## config.mk

```make
export PLATFORM = ihp-sg13g2
export DESIGN_NAME = best_time_tracker
export DESIGN_NICKNAME = d
export VERILOG_FILES = /design/src/rtl/frogger_pkg.sv /design/src/rtl/bcd_digit_cmp.sv /design/src/rtl/best_time_tracker.sv
export SDC_FILE = /design/constraint.sdc
export NUM_CORES = 1
export LEC_CHECK = 0
export ABC_CLOCK_PERIOD_IN_PS = 1870
export BUFFER_PORTS_ARGS = -buffer_cell sg13g2_buf_4
export CAP_MARGIN = 15
export CELL_PAD_IN_SITES_DETAIL_PLACEMENT = 1
export CELL_PAD_IN_SITES_GLOBAL_PLACEMENT = 1
export CORE_MARGIN = 20
export CORE_UTILIZATION = 46
export DETAILED_ROUTE_END_ITERATION = 8
export HOLD_SLACK_MARGIN = 0.08
export PLACE_DENSITY_LB_ADDON = 0.12
export RECOVER_POWER = 50
export SKIP_LAST_GASP = 1
export SYNTH_ARGS = -nofsm -noshare
export SYNTH_HDL_FRONTEND = slang
export SYNTH_SLANG_ARGS = --single-unit
```

## constraint.sdc

```tcl
create_clock -name clk_100MHz -period 1.87 [get_ports clk_100MHz]
set_clock_uncertainty 0.05 [all_clocks]
set_input_delay 0.2805 -clock clk_100MHz [delete_from_list [all_inputs] [get_ports clk_100MHz]]
set_output_delay 0.2805 -clock clk_100MHz [all_outputs]
set_load 0.01 [all_outputs]
```

## src/rtl/frogger_pkg.sv

```systemverilog
// frogger_pkg: shared BCD time types, default best time and tracker FSM states
package frogger_pkg;
   typedef logic [3:0] bcd_digit_t;
   localparam int TIME_DIGITS = 6;
   localparam logic [23:0] DEFAULT_BEST = 24'h595959;
   typedef enum logic [1:0] {IDLE, COMPARE, UPDATE} bt_state_t;
   // index 0 is hr_10s (most significant), 5 is sec_1s
   function automatic bcd_digit_t digit_sel(input logic [23:0] t, input logic [2:0] i);
      return bcd_digit_t'(t >> (5'd20 - {i, 2'b00}));
   endfunction
endpackage

```

## src/rtl/bcd_digit_cmp.sv

```systemverilog
// bcd_digit_cmp: compares one candidate BCD digit against a reference digit
module bcd_digit_cmp (
   input  logic [3:0] a,
   input  logic [3:0] b,
   output logic       lt,
   output logic       gt,
   output logic       eq,
   output logic       invalid
);
   assign invalid = a > 4'd9;
   assign lt = !invalid && a < b;
   assign gt = !invalid && a > b;
   assign eq = !invalid && a == b;
endmodule

```

## src/rtl/best_time_tracker.sv

```systemverilog
// best_time_tracker: snapshots the elapsed time on each win and keeps the fastest, one BCD digit compared per cycle.
// Define BEST_CLEAR_EN to add a clear_best input that restores INIT_BEST and aborts any compare in flight.
module best_time_tracker
   import frogger_pkg::*;
#(
   parameter logic [23:0] INIT_BEST  = DEFAULT_BEST,
   parameter int          NUM_DIGITS = TIME_DIGITS
) (
   input  logic        clk_100MHz,
   input  logic        reset,
   input  logic        is_win,
   input  logic [23:0] cur_time,
`ifdef BEST_CLEAR_EN
   input  logic        clear_best,
`endif
   output logic [23:0] best_time,
   output logic        new_record,
   output logic        busy
);
   bt_state_t state, state_nx;
   logic win_q, win_rise, clr, last, lt, gt, eq, invalid, load_snap, step_idx, do_update;
   logic [23:0] snapshot;
   logic [2:0] idx;
   logic [3:0] snap_d, best_d;
`ifdef BEST_CLEAR_EN
   assign clr = clear_best;
`else
   assign clr = 1'b0;
`endif
   assign win_rise = is_win & ~win_q;
   assign last = idx == 3'(NUM_DIGITS - 1);
   assign snap_d = digit_sel(snapshot, idx);
   assign best_d = digit_sel(best_time, idx);

   bcd_digit_cmp u_cmp (
      .a       (snap_d),
      .b       (best_d),
      .lt      (lt),
      .gt      (gt),
      .eq      (eq),
      .invalid (invalid)
   );

   always_ff @(posedge clk_100MHz or negedge reset)
      if (!reset) state <= IDLE;
      else state <= state_nx;

   always_comb begin
      state_nx = state;
      if (clr) state_nx = IDLE;
      else
         case (state)
            IDLE:    state_nx = win_rise ? COMPARE : IDLE;
            COMPARE: state_nx = lt ? UPDATE : (invalid || gt || last) ? IDLE : COMPARE;
            default: state_nx = IDLE;
         endcase
   end

   always_comb begin
      load_snap = state == IDLE && win_rise && !clr;
      step_idx = state == COMPARE && eq && !last;
      do_update = state == UPDATE && !clr;
   end

   // equal times fall through to IDLE on the last digit, so only strictly faster times reach UPDATE
   always_ff @(posedge clk_100MHz or negedge reset)
      if (!reset) begin
         best_time <= INIT_BEST;
         new_record <= 1'b0;
         busy <= 1'b0;
         win_q <= 1'b0;
         snapshot <= '0;
         idx <= '0;
      end else begin
         win_q <= is_win;
         busy <= state_nx != IDLE;
         new_record <= do_update;
         if (load_snap) snapshot <= cur_time;
         idx <= load_snap ? 3'd0 : step_idx ? idx + 3'd1 : idx;
         if (clr) best_time <= INIT_BEST;
         else if (do_update) best_time <= snapshot;
      end
endmodule

```

; ---- After elaboration in Yosys (flattened, before gate mapping)
; Index checks and enable logic that the tools add are counted.
[classes]
n_addsub = 2
n_lt_le_gt_ge = 3
n_eq_ne = 4
shift = 2
muxes = 6
bitwise_logic = 2
n_reduce_logical = 13
[op_table]
columns = operator, count
row1 = $shr 24x5->4, 2
row2 = $logic_and 1x1->1, 6
row3 = $mux 3, 2
row4 = $sub 5x5->5 const A, 1
row5 = $eq 4x4->1, 1
row6 = $gt 4x4->1, 1
row7 = $gt 4x4->1 const B, 1
row8 = $lt 4x4->1, 1
row9 = $pmux 2 s2, 1
row10 = $reduce_bool 2->1, 2
row11 = $add 3x1->3 const B, 1
row12 = $eq 3x3->1 const B, 1
row13 = $eq 2x1->1 const B, 1
row14 = $eq 2x2->1 const B, 1
row15 = $logic_not 1->1, 2
row16 = $logic_not 2->1, 1
row17 = $logic_or 1x1->1, 2
row18 = $mux 1, 2
row19 = $mux 2, 1
row20 = $and 1x1->1, 1
row21 = $not 1->1, 1
[word_totals]
ff_bits = 56
inputBits = 27
output_inout_bits = 26
word_cells = 39

; ---- Logic depth before layout (Yosys ltp)
; Gate-level depths: netlist (run 1).
[logic_depth]
ltp_word = 11
mapped_depth = 9
depth_no_buf = 7

; ---- By module
; From an unflattened synthesis (run 1), not the netlist that was laid out.
[unflattened]
cells_unflattened = 254
area_unflattened_um2 = 5156.3
[modules_own_cells]
columns = module, n_inst, cells_per_inst, area_per_inst_um2, seq_area_each_um2
row1 = best_time_tracker, 1, 228, 4882.4, 2743.4
row2 = bcd_digit_cmp, 1, 26, 273.9, 0.0

; ---- Worst setup path after synthesis (run 1)
; No wires, ideal clock.
[synth_timing]
path_kind = register -> register
start = register idx[0]
end = register idx[0]
setup_time_ns = 0.122
arrival_time_ns = 1.273
required_ns = 1.698
path_slack_ns = 0.425
path_stages_with_launch = 8
path_buffers = 2
synth_period_minus_slack_ns = 1.445
cell_sequence = dfrbpq_1 -> buf_16 -> buf_16 -> mux2_1 -> a221oi_1 -> mux2_2 -> nand3_1 -> mux2_1
[synth_between]
elab_chain_cells = 8
elab_cells_between_ends = 15
classes_between = add/sub: 2 / order compare: 1 / eq/ne: 2 / shift: 2 / mux: 2 / reduce/logical: 6
[synth_lines]
columns = element, line
row1 = from (decl), best_time_tracker.sv:23  ; logic [2:0] idx;
row2 = from (signal assigned), best_time_tracker.sv:79  ; idx <= load_snap ? 3'd0 : step_idx ? idx + 3'd1 : idx;
row3 = $sub 5x5->5, frogger_pkg.sv:9  ; return bcd_digit_t'(t >> (5'd20 - {i, 2'b00}));
row4 = $shr 24x5->4, frogger_pkg.sv:9
row5 = $gt 4x4->1, bcd_digit_cmp.sv:10  ; assign invalid = a > 4'd9;
row6 = $logic_not 1->1, bcd_digit_cmp.sv:13  ; assign eq = !invalid && a == b;
row7 = $logic_and 1x1->1, bcd_digit_cmp.sv:13
row8 = $logic_and 1x1->1 (2 in series), best_time_tracker.sv:61  ; step_idx = state == COMPARE && eq && !last;
row9 = $reduce_bool 2->1 (no source line), --
; Parallel ways exist; a longest one is shown, timed or not. The select of a mux whose other input is x is not followed.
; A chain may end at the register's enable or synchronous reset.

; ---- Worst setup path after layout (run 1)
[layout_timing]
start = register idx[0]
end = register idx[1]
; The elaborated chain is that of the path after synthesis.

==> impl_results.rst, run 1 <==
.. list-table::
   :header-rows: 1

   * - Metric
     - Value
   * - Placed Area
     - 5690 sq um
   * - Yosys warns
     - 1
   * - I/O Pins
     - 53
   * - TAP cells
     - 0
   * - Largest incremental delay on the critical path
     - 240 ps
   * - Wire length per cell after detailed routing
     - 28.6 um
   * - Inserted Clock Buffers
     - 9
   * - Setup TNS
     - 0 ps
   * - Hold WS
     - 183 ps
   * - Sequential share of the synthesized area
     - 55.7%
   * - Worst hold-check path type
     - primary input to register
   * - Crit-path leading delay family
     - simple AND/OR/NAND/NOR gates
   * - Initial standard-cell utilization of the core
     - 48.6%
   * - Worst vdd ir
     - 6920 uV
   * - Global-route total usage across every layer
     - 6.16%
   * - Relative slew margins
     - 88.7%
   * - Portion of the clock cycle consumed by the worst path in the final layout
     - 89.1%
   * - Fraction of layout cells with a size suffix above 1
     - 21.9%
   * - Pin count of the biggest net entering global routing
     - 9
   * - Number of I/O port buffers
     - 52
   * - Share of cell area taken by muxes after synthesis
     - 20.6%
   * - Worst setup path category
     - register to register
   * - Leakage power summed over all cells
     - 278 nW
   * - Most common cell after layout, fill and taps aside
     - dfrbpq_1
   * - Post-route ant nets
     - 0
   * - Sw frac
     - 24.7%
   * - Dominant combinational cell family by area after synthesis
     - multiplexers
   * - Fmax achieved
     - 600 MHz
   * - Crit path launch type
     - register
   * - Arrival time of the worst setup path
     - 1730 ps
   * - Clk pwr share
     - 9.2%
   * - Later-pin clock latency in the skew report
     - 230 ps
   * - Global-route wire length before repair
     - 13800 um
   * - Syn nets
     - 263
   * - Detailed Route Iter0 Violations
     - 44
   * - CTS sink cnt
     - 56
   * - Core Region
     - 10100 sq um
   * - Pins over their fanout limit
     - 0
   * - Cell count after placement
     - 301
   * - Reported max-cap violation count
     - 0
   * - Count of endpoints failing setup in the final report
     - 0
   * - Net switching component of the power
     - 1.12 mW
   * - Clock transition at the registers of the reported paths
     - 50 ps
   * - Routability congestion estimate
     - 0.504
   * - Total detailed-routing wirelength
     - 8900 um
   * - Nature of the critical path endpoint
     - register
   * - Highest-count cells in the layout ignoring fill and taps
     - 56 x dfrbpq_1, 51 x buf_4, 45 x mux2_1, 22 x o21ai_1, 22 x buf_1
   * - Clock root buffer master
     - buf_4
   * - Die Span X
     - 144 um
   * - Slew at the pin closest to its max-slew limit
     - 283 ps
   * - Int Pwr
     - 3.42 mW
   * - Placement row count
     - 26
   * - Shortest period the worst path allows
     - 1670 ps
   * - Critical path peak fanout
     - 8
   * - Post-layout instance area
     - 5820 sq um
   * - Critical Path, Cell by Cell
     - buf_2 -> buf_1 -> nor2b_1 -> o21ai_1 -> nand3_1 -> xnor2_1 -> and2_1 -> nand4_1 -> mux2_1
   * - Count of endpoints failing hold in the final timing report
     - 0
   * - Routed via count
     - 1843
   * - Count of state elements after synthesis
     - 56
   * - Syn-to-layout area delta
     - 18.0%
   * - Slowest stage cell on the critical path
     - dfrbpq_1
   * - Unique cell type count in the Yosys netlist
     - 29
   * - Drt drc
     - 0
   * - Combined area of all synthesized cells
     - 4930 sq um
   * - Via count of the first global-routing pass
     - 2048
   * - Final worst-path setup slack
     - 203 ps
   * - NumNets Final
     - 340
   * - Status
     - finished clean
   * - Worst path buffer plus inverter count
     - 2
   * - Number of antenna violations at the first check in global routing
     - 0
   * - Post-synthesis compound-gate area fraction
     - 7.25%
   * - Power density relative to cell area
     - 780 nW/um^2
   * - GR Overflow Total
     - 0
   * - Flop pwr share
     - 58.0%
   * - Number of H-tree levels
     - 3
   * - Number of instances in the synthesized netlist
     - 236
   * - Detailed placement HPWL
     - 7200 um
   * - Ratio of routed vias to standard cells
     - 5.93
   * - Unrepaired setup endpoints after global routing
     - false
   * - Filler-free cell count of the finished design
     - 311
   * - CTS Buffer Depth
     - 2
   * - Pins over their slew limit
     - 0
   * - Simple-gate area share of the yosys netlist
     - 10.3%
   * - Worst endpoint required time
     - 1940 ps
   * - Die Height
     - 144 um
   * - Combinational group share of total power
     - 32.9%
   * - Detailed Routing Iterations Pass 1
     - 4
   * - Post-synthesis share of cell area spent on xor and xnor gates
     - 0.883%
   * - Die area
     - 20600 sq um
   * - Average size of a mapped cell
     - 20.9 sq um
   * - CTS tree
     - built
   * - Setup Slack @ Placement
     - 233 ps
   * - Antenna cell count
     - 0
==> layer usage <==
metal	share of wire, %	vias up	global-route usage, %	wire (um)
Metal2	55	833	15.5	4880
Metal5	0	-	0	0
Metal3	45	6	9.81	3970
Metal1	-	1004	-	-
Metal4	0.53	0	0	47
==> Yosys cell counts <==
master | n | area [sq um]
nand3_1 | 3 | 27.2
and4_1 | 1 | 14.5
inv_2 | 1 | 7.26
and2_1 | 8 | 72.6
nor4_1 | 1 | 10.9
and3_1 | 1 | 12.7
inv_1 | 16 | 87.1
a21oi_1 | 5 | 45.4
a221oi_1 | 3 | 43.5
a21o_1 | 2 | 25.4
nand2b_1 | 6 | 54.4
xor2_1 | 1 | 14.5
nor2b_2 | 1 | 12.7
o21ai_1 | 22 | 200
buf_1 | 7 | 50.8
or3_1 | 1 | 12.7
buf_8 | 1 | 23.6
mux2_2 | 10 | 200
buf_16 | 2 | 90.7
nor3_1 | 1 | 9.07
nand4_1 | 1 | 10.9
nor2_2 | 1 | 10.9
nor2_1 | 8 | 58.1
a22oi_1 | 4 | 43.4
xnor2_1 | 2 | 29.0
dfrbpq_1 | 56 | 2740
nand2_1 | 18 | 131
mux2_1 | 45 | 816
nor2b_1 | 8 | 72.6
==> worst paths after layout <==
path	start	endpoint	slack [ps]	depth (start not counted)
worst min-delay path	cur_time[8]	snapshot[8]	180	2
worst min register to register	best_time[16]	best_time[16]	240	2
worst max-delay path	idx[0]	idx[1]	200	9
min in group asynchronous	reset	snapshot[1]	350	1
max in group asynchronous	reset	best_time[15]	940	3
worst max register to register	idx[0]	idx[1]	200	9
==> power groups by stage <==
stage | registers (mW) | clock network, mW | logic, mW
after global placement | 2.67 | 0 | 1.49
after floorplan | 2.59 | 0 | 1.00
after global routing | 2.69 | 0.468 | 1.64
after CTS | 2.65 | 0.433 | 1.54
after detailed placement | 2.67 | 0 | 1.53
final | 2.63 | 0.416 | 1.49
==> state kept, by name, indices dropped and copies added (netlist names) <==
register    cells
best_time      24
snapshot       24
idx             3
state           2
busy            1
new_record      1
win_q           1
==> cell families after synthesis <==
family | count (synthesis)
buf+inv | 27
mux | 55
xor+xnor | 3
flops | 56
simple gates | 59
compound gates | 36
==> final cells by class <==
class / instances / area [sq um]
clock buffer: 9 / 131
fill: 635 / 4320
inverter: 17 / 94.3
multi-input combinational: 153 / 1930
sequential: 56 / 2740
timing repair buffer: 76 / 924
==> what timing repair did <==
action	4_1_cts	5_1_grt
setup buffers	0	0
hold buffers	1	0
resized for setup	0	0
hold endpoints to repair	1	0
setup endpoints to repair	0	0
==> worst reg2reg max path: cells and delay by family (launching register included) <==
family / cells / stage delay, ps
buf+inv: 2 / 340
simple gates: 4 / 530
mux: 1 / 160
compound gates: 1 / 90
xor+xnor: 1 / 130
flops: 1 / 240
==> stage by stage <==
stage	power [mW]	utilization, %
floorplan	3.60	-
global placement	4.16	56.1
detailed placement	4.20	56.1
global route	4.79	57.4
CTS	4.62	57.6
finish	4.54	57.4
No activity file was read; power rests on OpenSTA's default activity.
==> run 2: changes to the inputs <==
- ABC_AREA: not set -> 1
- CORE_UTILIZATION: 46 -> 44
==> impl_results.rst, run 2 <==
.. list-table::
   :header-rows: 1

   * - Metric
     - Value
   * - CTS sink cnt
     - 56
   * - CTS Buffer Depth
     - 2
   * - Detailed placement HPWL
     - 8480 um
   * - Power after layout
     - 4.35 mW
   * - Later-pin clock latency in the skew report
     - 240 ps
   * - Number of I/O port buffers
     - 52
   * - Setup TNS
     - 0 ps
   * - Fill count
     - 822
   * - Relative slew margins
     - 90.5%
   * - Leakage power summed over all cells
     - 331 nW
   * - Pins over their fanout limit
     - 0
   * - Core Region
     - 11600 sq um
   * - Hold WS
     - 167 ps
   * - Die area
     - 22600 sq um
   * - Syn nets
     - 380
   * - Sequential share of the synthesized area
     - 51.2%
   * - Dominant cell by count in the synthesized netlist
     - nand2_1
   * - Reported max-cap violation count
     - 0
   * - Biggest area consumer among synthesized cells
     - dfrbpq_1
   * - TAP cells
     - 0
   * - Count of endpoints failing hold in the final timing report
     - 0
   * - Die Height
     - 150 um
   * - Die Span X
     - 150 um
   * - Highest-count cells in the layout ignoring fill and taps
     - 73 x nand2_1, 56 x dfrbpq_1, 50 x buf_4, 40 x inv_1, 39 x buf_1
   * - Portion of the clock cycle consumed by the worst path in the final layout
     - 84.3%
   * - Syn-to-layout area delta
     - 15.5%
   * - Routed via count
     - 2383
   * - Worst vdd ir
     - 6890 uV
   * - Drt drc
     - 0
   * - CTS tree
     - built
   * - Worst endpoint required time
     - 1940 ps
   * - Slew at the pin closest to its max-slew limit
     - 238 ps
   * - Yosys warns
     - 1
   * - I/O Pins
     - 53
   * - Critical path peak fanout
     - 8
   * - Count of state elements after synthesis
     - 56
   * - Total detailed-routing wirelength
     - 10400 um
   * - Crit path launch type
     - register
   * - Main area contributors after synthesis
     - dfrbpq_1 51%, nand2_1 9.9%, o21ai_1 5.4%
   * - Number of antenna violations at the first check in global routing
     - 0
   * - Inserted Clock Buffers
     - 9
   * - Power density relative to cell area
     - 702 nW/um^2
   * - Status
     - finished clean
   * - Placement row count
     - 28
   * - Fmax achieved
     - 634 MHz
   * - Detailed Route Iter0 Violations
     - 98
   * - Post-route ant nets
     - 0
   * - Most common cell after layout, fill and taps aside
     - nand2_1
   * - Fraction of layout cells with a size suffix above 1
     - 17.7%
   * - Unique cell type count in the Yosys netlist
     - 25
   * - Shortest period the worst path allows
     - 1580 ps
   * - Most instantiated cells after synthesis
     - 73 x nand2_1, 56 x dfrbpq_1, 40 x inv_1
   * - Average size of a mapped cell
     - 15.2 sq um
   * - Wire length per cell after detailed routing
     - 24.1 um
   * - Biggest registers after layout
     - best_time x24, snapshot x24, idx x3
   * - Global-route wire length before repair
     - 16800 um
   * - Arrival time of the worst setup path
     - 1650 ps
   * - Primary flip-flop cell chosen by synthesis mapping
     - dfrbpq_1
   * - Area share of the largest cell type after synthesis
     - 51.2%
   * - Detailed Routing Iterations Pass 1
     - 4
   * - Combined area of all synthesized cells
     - 5360 sq um
   * - Post-CTS Setup Inserts
     - 0
   * - Clock transition at the registers of the reported paths
     - 50 ps
   * - Antenna cell count
     - 0
   * - Ratio of routed vias to standard cells
     - 5.54
   * - Initial standard-cell utilization of the core
     - 46.1%
   * - Nature of the critical path endpoint
     - register
   * - Pin count of the biggest net entering global routing
     - 9
   * - NumNets Final
     - 459
   * - Number of instances in the synthesized netlist
     - 353
   * - GR Overflow Total
     - 0
   * - Unrepaired setup endpoints after global routing
     - false
   * - Count of endpoints failing setup in the final report
     - 0
   * - Sequential standard cell area
     - 2740 sq um
   * - Worst hold-check path type
     - primary input to register
   * - Area taken by multi-input logic gates
     - 2140 sq um
   * - Clock root buffer master
     - buf_4
   * - Number of H-tree levels
     - 3
   * - Global-route total usage across every layer
     - 6.66%
   * - Via count of the first global-routing pass
     - 2633
   * - Routability congestion estimate
     - 0.509
   * - Worst setup path category
     - register to register
   * - Pins over their slew limit
     - 0
[run 2: worst max-delay path, stage by stage (launching register included)]
cell and delay (ps):
dfrbpq_1 270, inv_2 100, buf_1 170, o21ai_1 120
a21oi_1 70, nand2b_1 160, nand2_2 60, nand2_2 80
nor2_2 80, nand2b_2 60, nor2_2 100, nand3_1 90
nand2_1 50
[run 2: cells by family after synthesis]
family                    after synthesis  share of synthesized area, %
and+or+nand+nor                       163                          24.6
muxes                                   9                          3.05
AOI/OAI and AO/OA                      64                          11.5
DFF                                    56                          51.2
xor gates and xnor gates                3                         0.812
buffers and inverters                  58                          8.87
[run 2: layout make-up]
| type | instances | share of cell area, % |
|---|---|---|
| sequential | 56 | 44.3 |
| multi-input combinational | 239 | 34.6 |
| timing repair buffer | 85 | 15.4 |
| inverter | 41 | 3.63 |
| clock buffer | 9 | 2.11 |
[run 2: path summary, 6_finish.rpt]
path	from	endpoint	slack [ps]	depth (start not counted)
setup / recovery	idx[0]	idx[0]	290	12
hold / removal	cur_time[18]	snapshot[18]	170	3
setup reg to reg	idx[0]	idx[0]	290	12
hold reg to reg	snapshot[3]	best_time[3]	230	1
max in group asynchronous	reset	best_time[2]	890	3
min in group asynchronous	reset	snapshot[23]	340	1
[run 2: per-layer routing]
metal   global-route usage, %  vias to the layer above  wire length (um)
Metal3                   10.6                       14              4750
Metal4                      0                        0                28
Metal2                   16.7                     1063              5600
Metal5                      0                        -                 0
Metal1                      -                     1306                 -
[run 2: what timing repair did]
item / CTS / global route
hold buffers: 1 / 0
endpoints found under the hold margin: 1 / 0
gates resized for setup: 0 / 0
[run 2: through the flow]
stage          setup WS (ps)  cells  instance area (sq um)  util [%]
4_1_cts                  308    430                   6250      53.7
5_1_grt                  150    430                   6190      53.2
3_5_place_dp             330    420                   6110      52.5
2_1_floorplan            563    353                   5360         -
6_report                 294    430                   6190      53.2
3_3_place_gp             338    420                   6110      52.5
[run 2: power breakdown]
group	internal, mW	switching, mW
combinational	0.673	0.786
clock	0.178	0.243
sequential	2.27	0.202
==> run 3: changes to the inputs <==
- ABC_CLOCK_PERIOD_IN_PS: 1870 -> 1500
- clock period: 1.87 -> 1.5 ns (I/O delays scaled with it)
==> impl_results.rst, run 3 (synthesis results as in run 2) <==
.. list-table::
   :header-rows: 1

   * - Metric
     - Value
   * - CTS Buffer Depth
     - 2
   * - Number of H-tree levels
     - 3
   * - Worst setup path category
     - register to register
   * - Startpoint of the worst register-to-register path
     - idx[0]
   * - Fill count
     - 799
   * - Ratio of routed vias to standard cells
     - 5.50
   * - Portion of the clock cycle consumed by the worst path in the final layout
     - 93.6%
   * - Post-route ant nets
     - 0
   * - Worst hold path startpoint
     - cur_time[18]
   * - Count of endpoints failing setup in the final report
     - 0
   * - Arrival time of the worst setup path
     - 1480 ps
   * - Crit path launch type
     - register
   * - Wire length per cell after detailed routing
     - 25.2 um
   * - Routed via count
     - 2437
   * - NumNets Final
     - 472
   * - Die area
     - 22600 sq um
   * - Shortest period the worst path allows
     - 1400 ps
   * - Worst vdd ir
     - 10400 uV
   * - Initial standard-cell utilization of the core
     - 46.1%
   * - Pin count of the biggest net entering global routing
     - 9
   * - Worst hold-check path type
     - primary input to register
   * - R2R cell count
     - 14
   * - Later-pin clock latency in the skew report
     - 240 ps
   * - Fmax achieved
     - 712 MHz
   * - Inserted Clock Buffers
     - 9
   * - Filler-free cell count of the finished design
     - 443
   * - Number of antenna violations at the first check in global routing
     - 0
   * - Post-layout instance area
     - 6450 sq um
   * - Detailed Route Iter0 Violations
     - 97
   * - Syn-to-layout area delta
     - 20.3%
   * - Power density relative to cell area
     - 866 nW/um^2
   * - Leakage power summed over all cells
     - 320 nW
   * - Placement row count
     - 28
   * - TAP cells
     - 0
   * - Endpoint of the most critical register-to-register path
     - idx[0]
   * - Hold WS
     - 107 ps
   * - Die Span X
     - 150 um
   * - CTS tree
     - built
   * - Worst Hold End
     - snapshot[18]
   * - Detailed placement HPWL
     - 8960 um
   * - Final worst-path setup slack
     - 96.1 ps
   * - Clock root buffer master
     - buf_4
   * - Drt drc
     - 0
   * - Setup TNS
     - 0 ps
   * - Internal reg-to-reg setup slack
     - 100 ps
   * - Power after layout
     - 5.58 mW
   * - Reported max-cap violation count
     - 0
   * - Nature of the critical path endpoint
     - register
   * - Core Region
     - 11600 sq um
   * - Number of cells traversed by the worst hold path
     - 3
   * - Worst endpoint required time
     - 1580 ps
   * - CTS sink cnt
     - 56
   * - Die Height
     - 150 um
   * - Global-route wire length before repair
     - 17600 um
   * - Highest-count cells in the layout ignoring fill and taps
     - 66 x nand2_1, 53 x dfrbpq_1, 53 x buf_4, 40 x inv_1, 37 x nor2_1
   * - Fraction of layout cells with a size suffix above 1
     - 22.6%
   * - Clock transition at the registers of the reported paths
     - 50 ps
   * - Cell count after placement
     - 429
   * - Setup Slack @ Placement
     - 6.88 ps
   * - Final core utilization
     - 55.4%
   * - Most common cell after layout, fill and taps aside
     - nand2_1
   * - Pins over their fanout limit
     - 0
   * - Placed Area
     - 6180 sq um
   * - Detailed Routing Iterations Pass 1
     - 4
   * - Slew at the pin closest to its max-slew limit
     - 228 ps
   * - Antenna cell count
     - 0
   * - Number of I/O port buffers
     - 52
   * - Routability congestion estimate
     - 0.510
   * - Via count of the first global-routing pass
     - 2740
   * - Global-route total usage across every layer
     - 7.01%
   * - Total detailed-routing wirelength
     - 11200 um
   * - Status
     - finished clean
   * - Count of endpoints failing hold in the final timing report
     - 0
   * - I/O Pins
     - 53
   * - Pins over their slew limit
     - 0
   * - GR Overflow Total
     - 0
   * - Critical path peak fanout
     - 7
   * - Biggest registers after layout
     - best_time x24, snapshot x24, idx x3
   * - Relative slew margins
     - 90.9%
run 3: area by class of cell:
| class | count | area, sq um | area share (%) |
|---|---|---|---|
| Multi-Input combinational cell | 239 | 2190 | 33.9 |
| Inverter | 41 | 225 | 3.49 |
| Clock buffer | 9 | 131 | 2.03 |
| Timing Repair Buffer | 98 | 1160 | 17.9 |
| Sequential cell | 56 | 2750 | 42.6 |
run 3: worst max-delay path by stage:
stage	end	slack, ps	start	cells after the start
2_1_floorplan	idx[0]	190	idx[1]	11
3_3_place_gp	idx[0]	60	idx[0]	14
3_5_place_dp	idx[0]	7	idx[0]	12
4_1_cts	idx[0]	5	idx[0]	13
5_1_grt	idx[0]	-40	idx[0]	14
6_report	idx[0]	100	idx[0]	14
run 3: power by group:
part           switching, mW  total (mW)  internal [mW]
Combinational           1.03        1.98          0.954
Clock                  0.310       0.531          0.221
Sequential             0.239        3.07           2.83
Total                   1.58        5.58           4.00
run 3: worst max-delay path, cell delays in order (launching register included):
cell and delay [ps]:
dfrbpq_2 220, inv_2 50, nand2_2 70, nor2_1 50
nor2_1 100, nand2_2 90, nand2_1 60, nand2b_2 60
nand2_2 50, nand2_2 90, nor2_2 80, nand2b_2 50
nor2_2 110, nand3_1 110, nand2_1 40
run 3: what timing repair did:
item / CTS / global route
hold buffers: 1 / 1
endpoints found under the hold margin: 1 / 1
setup endpoints to repair: 1 / 6
gates resized for setup: 1 / 24
pin swaps: 0 / 7
setup buffers: 0 / 3
run 3: layer usage:
metal	global-route usage, %	vias up	wire, um
Metal5	0	-	0
Metal2	17.4	1070	6160
Metal4	0.0414	0	173
Metal3	11.3	31	4820
Metal1	-	1336	-
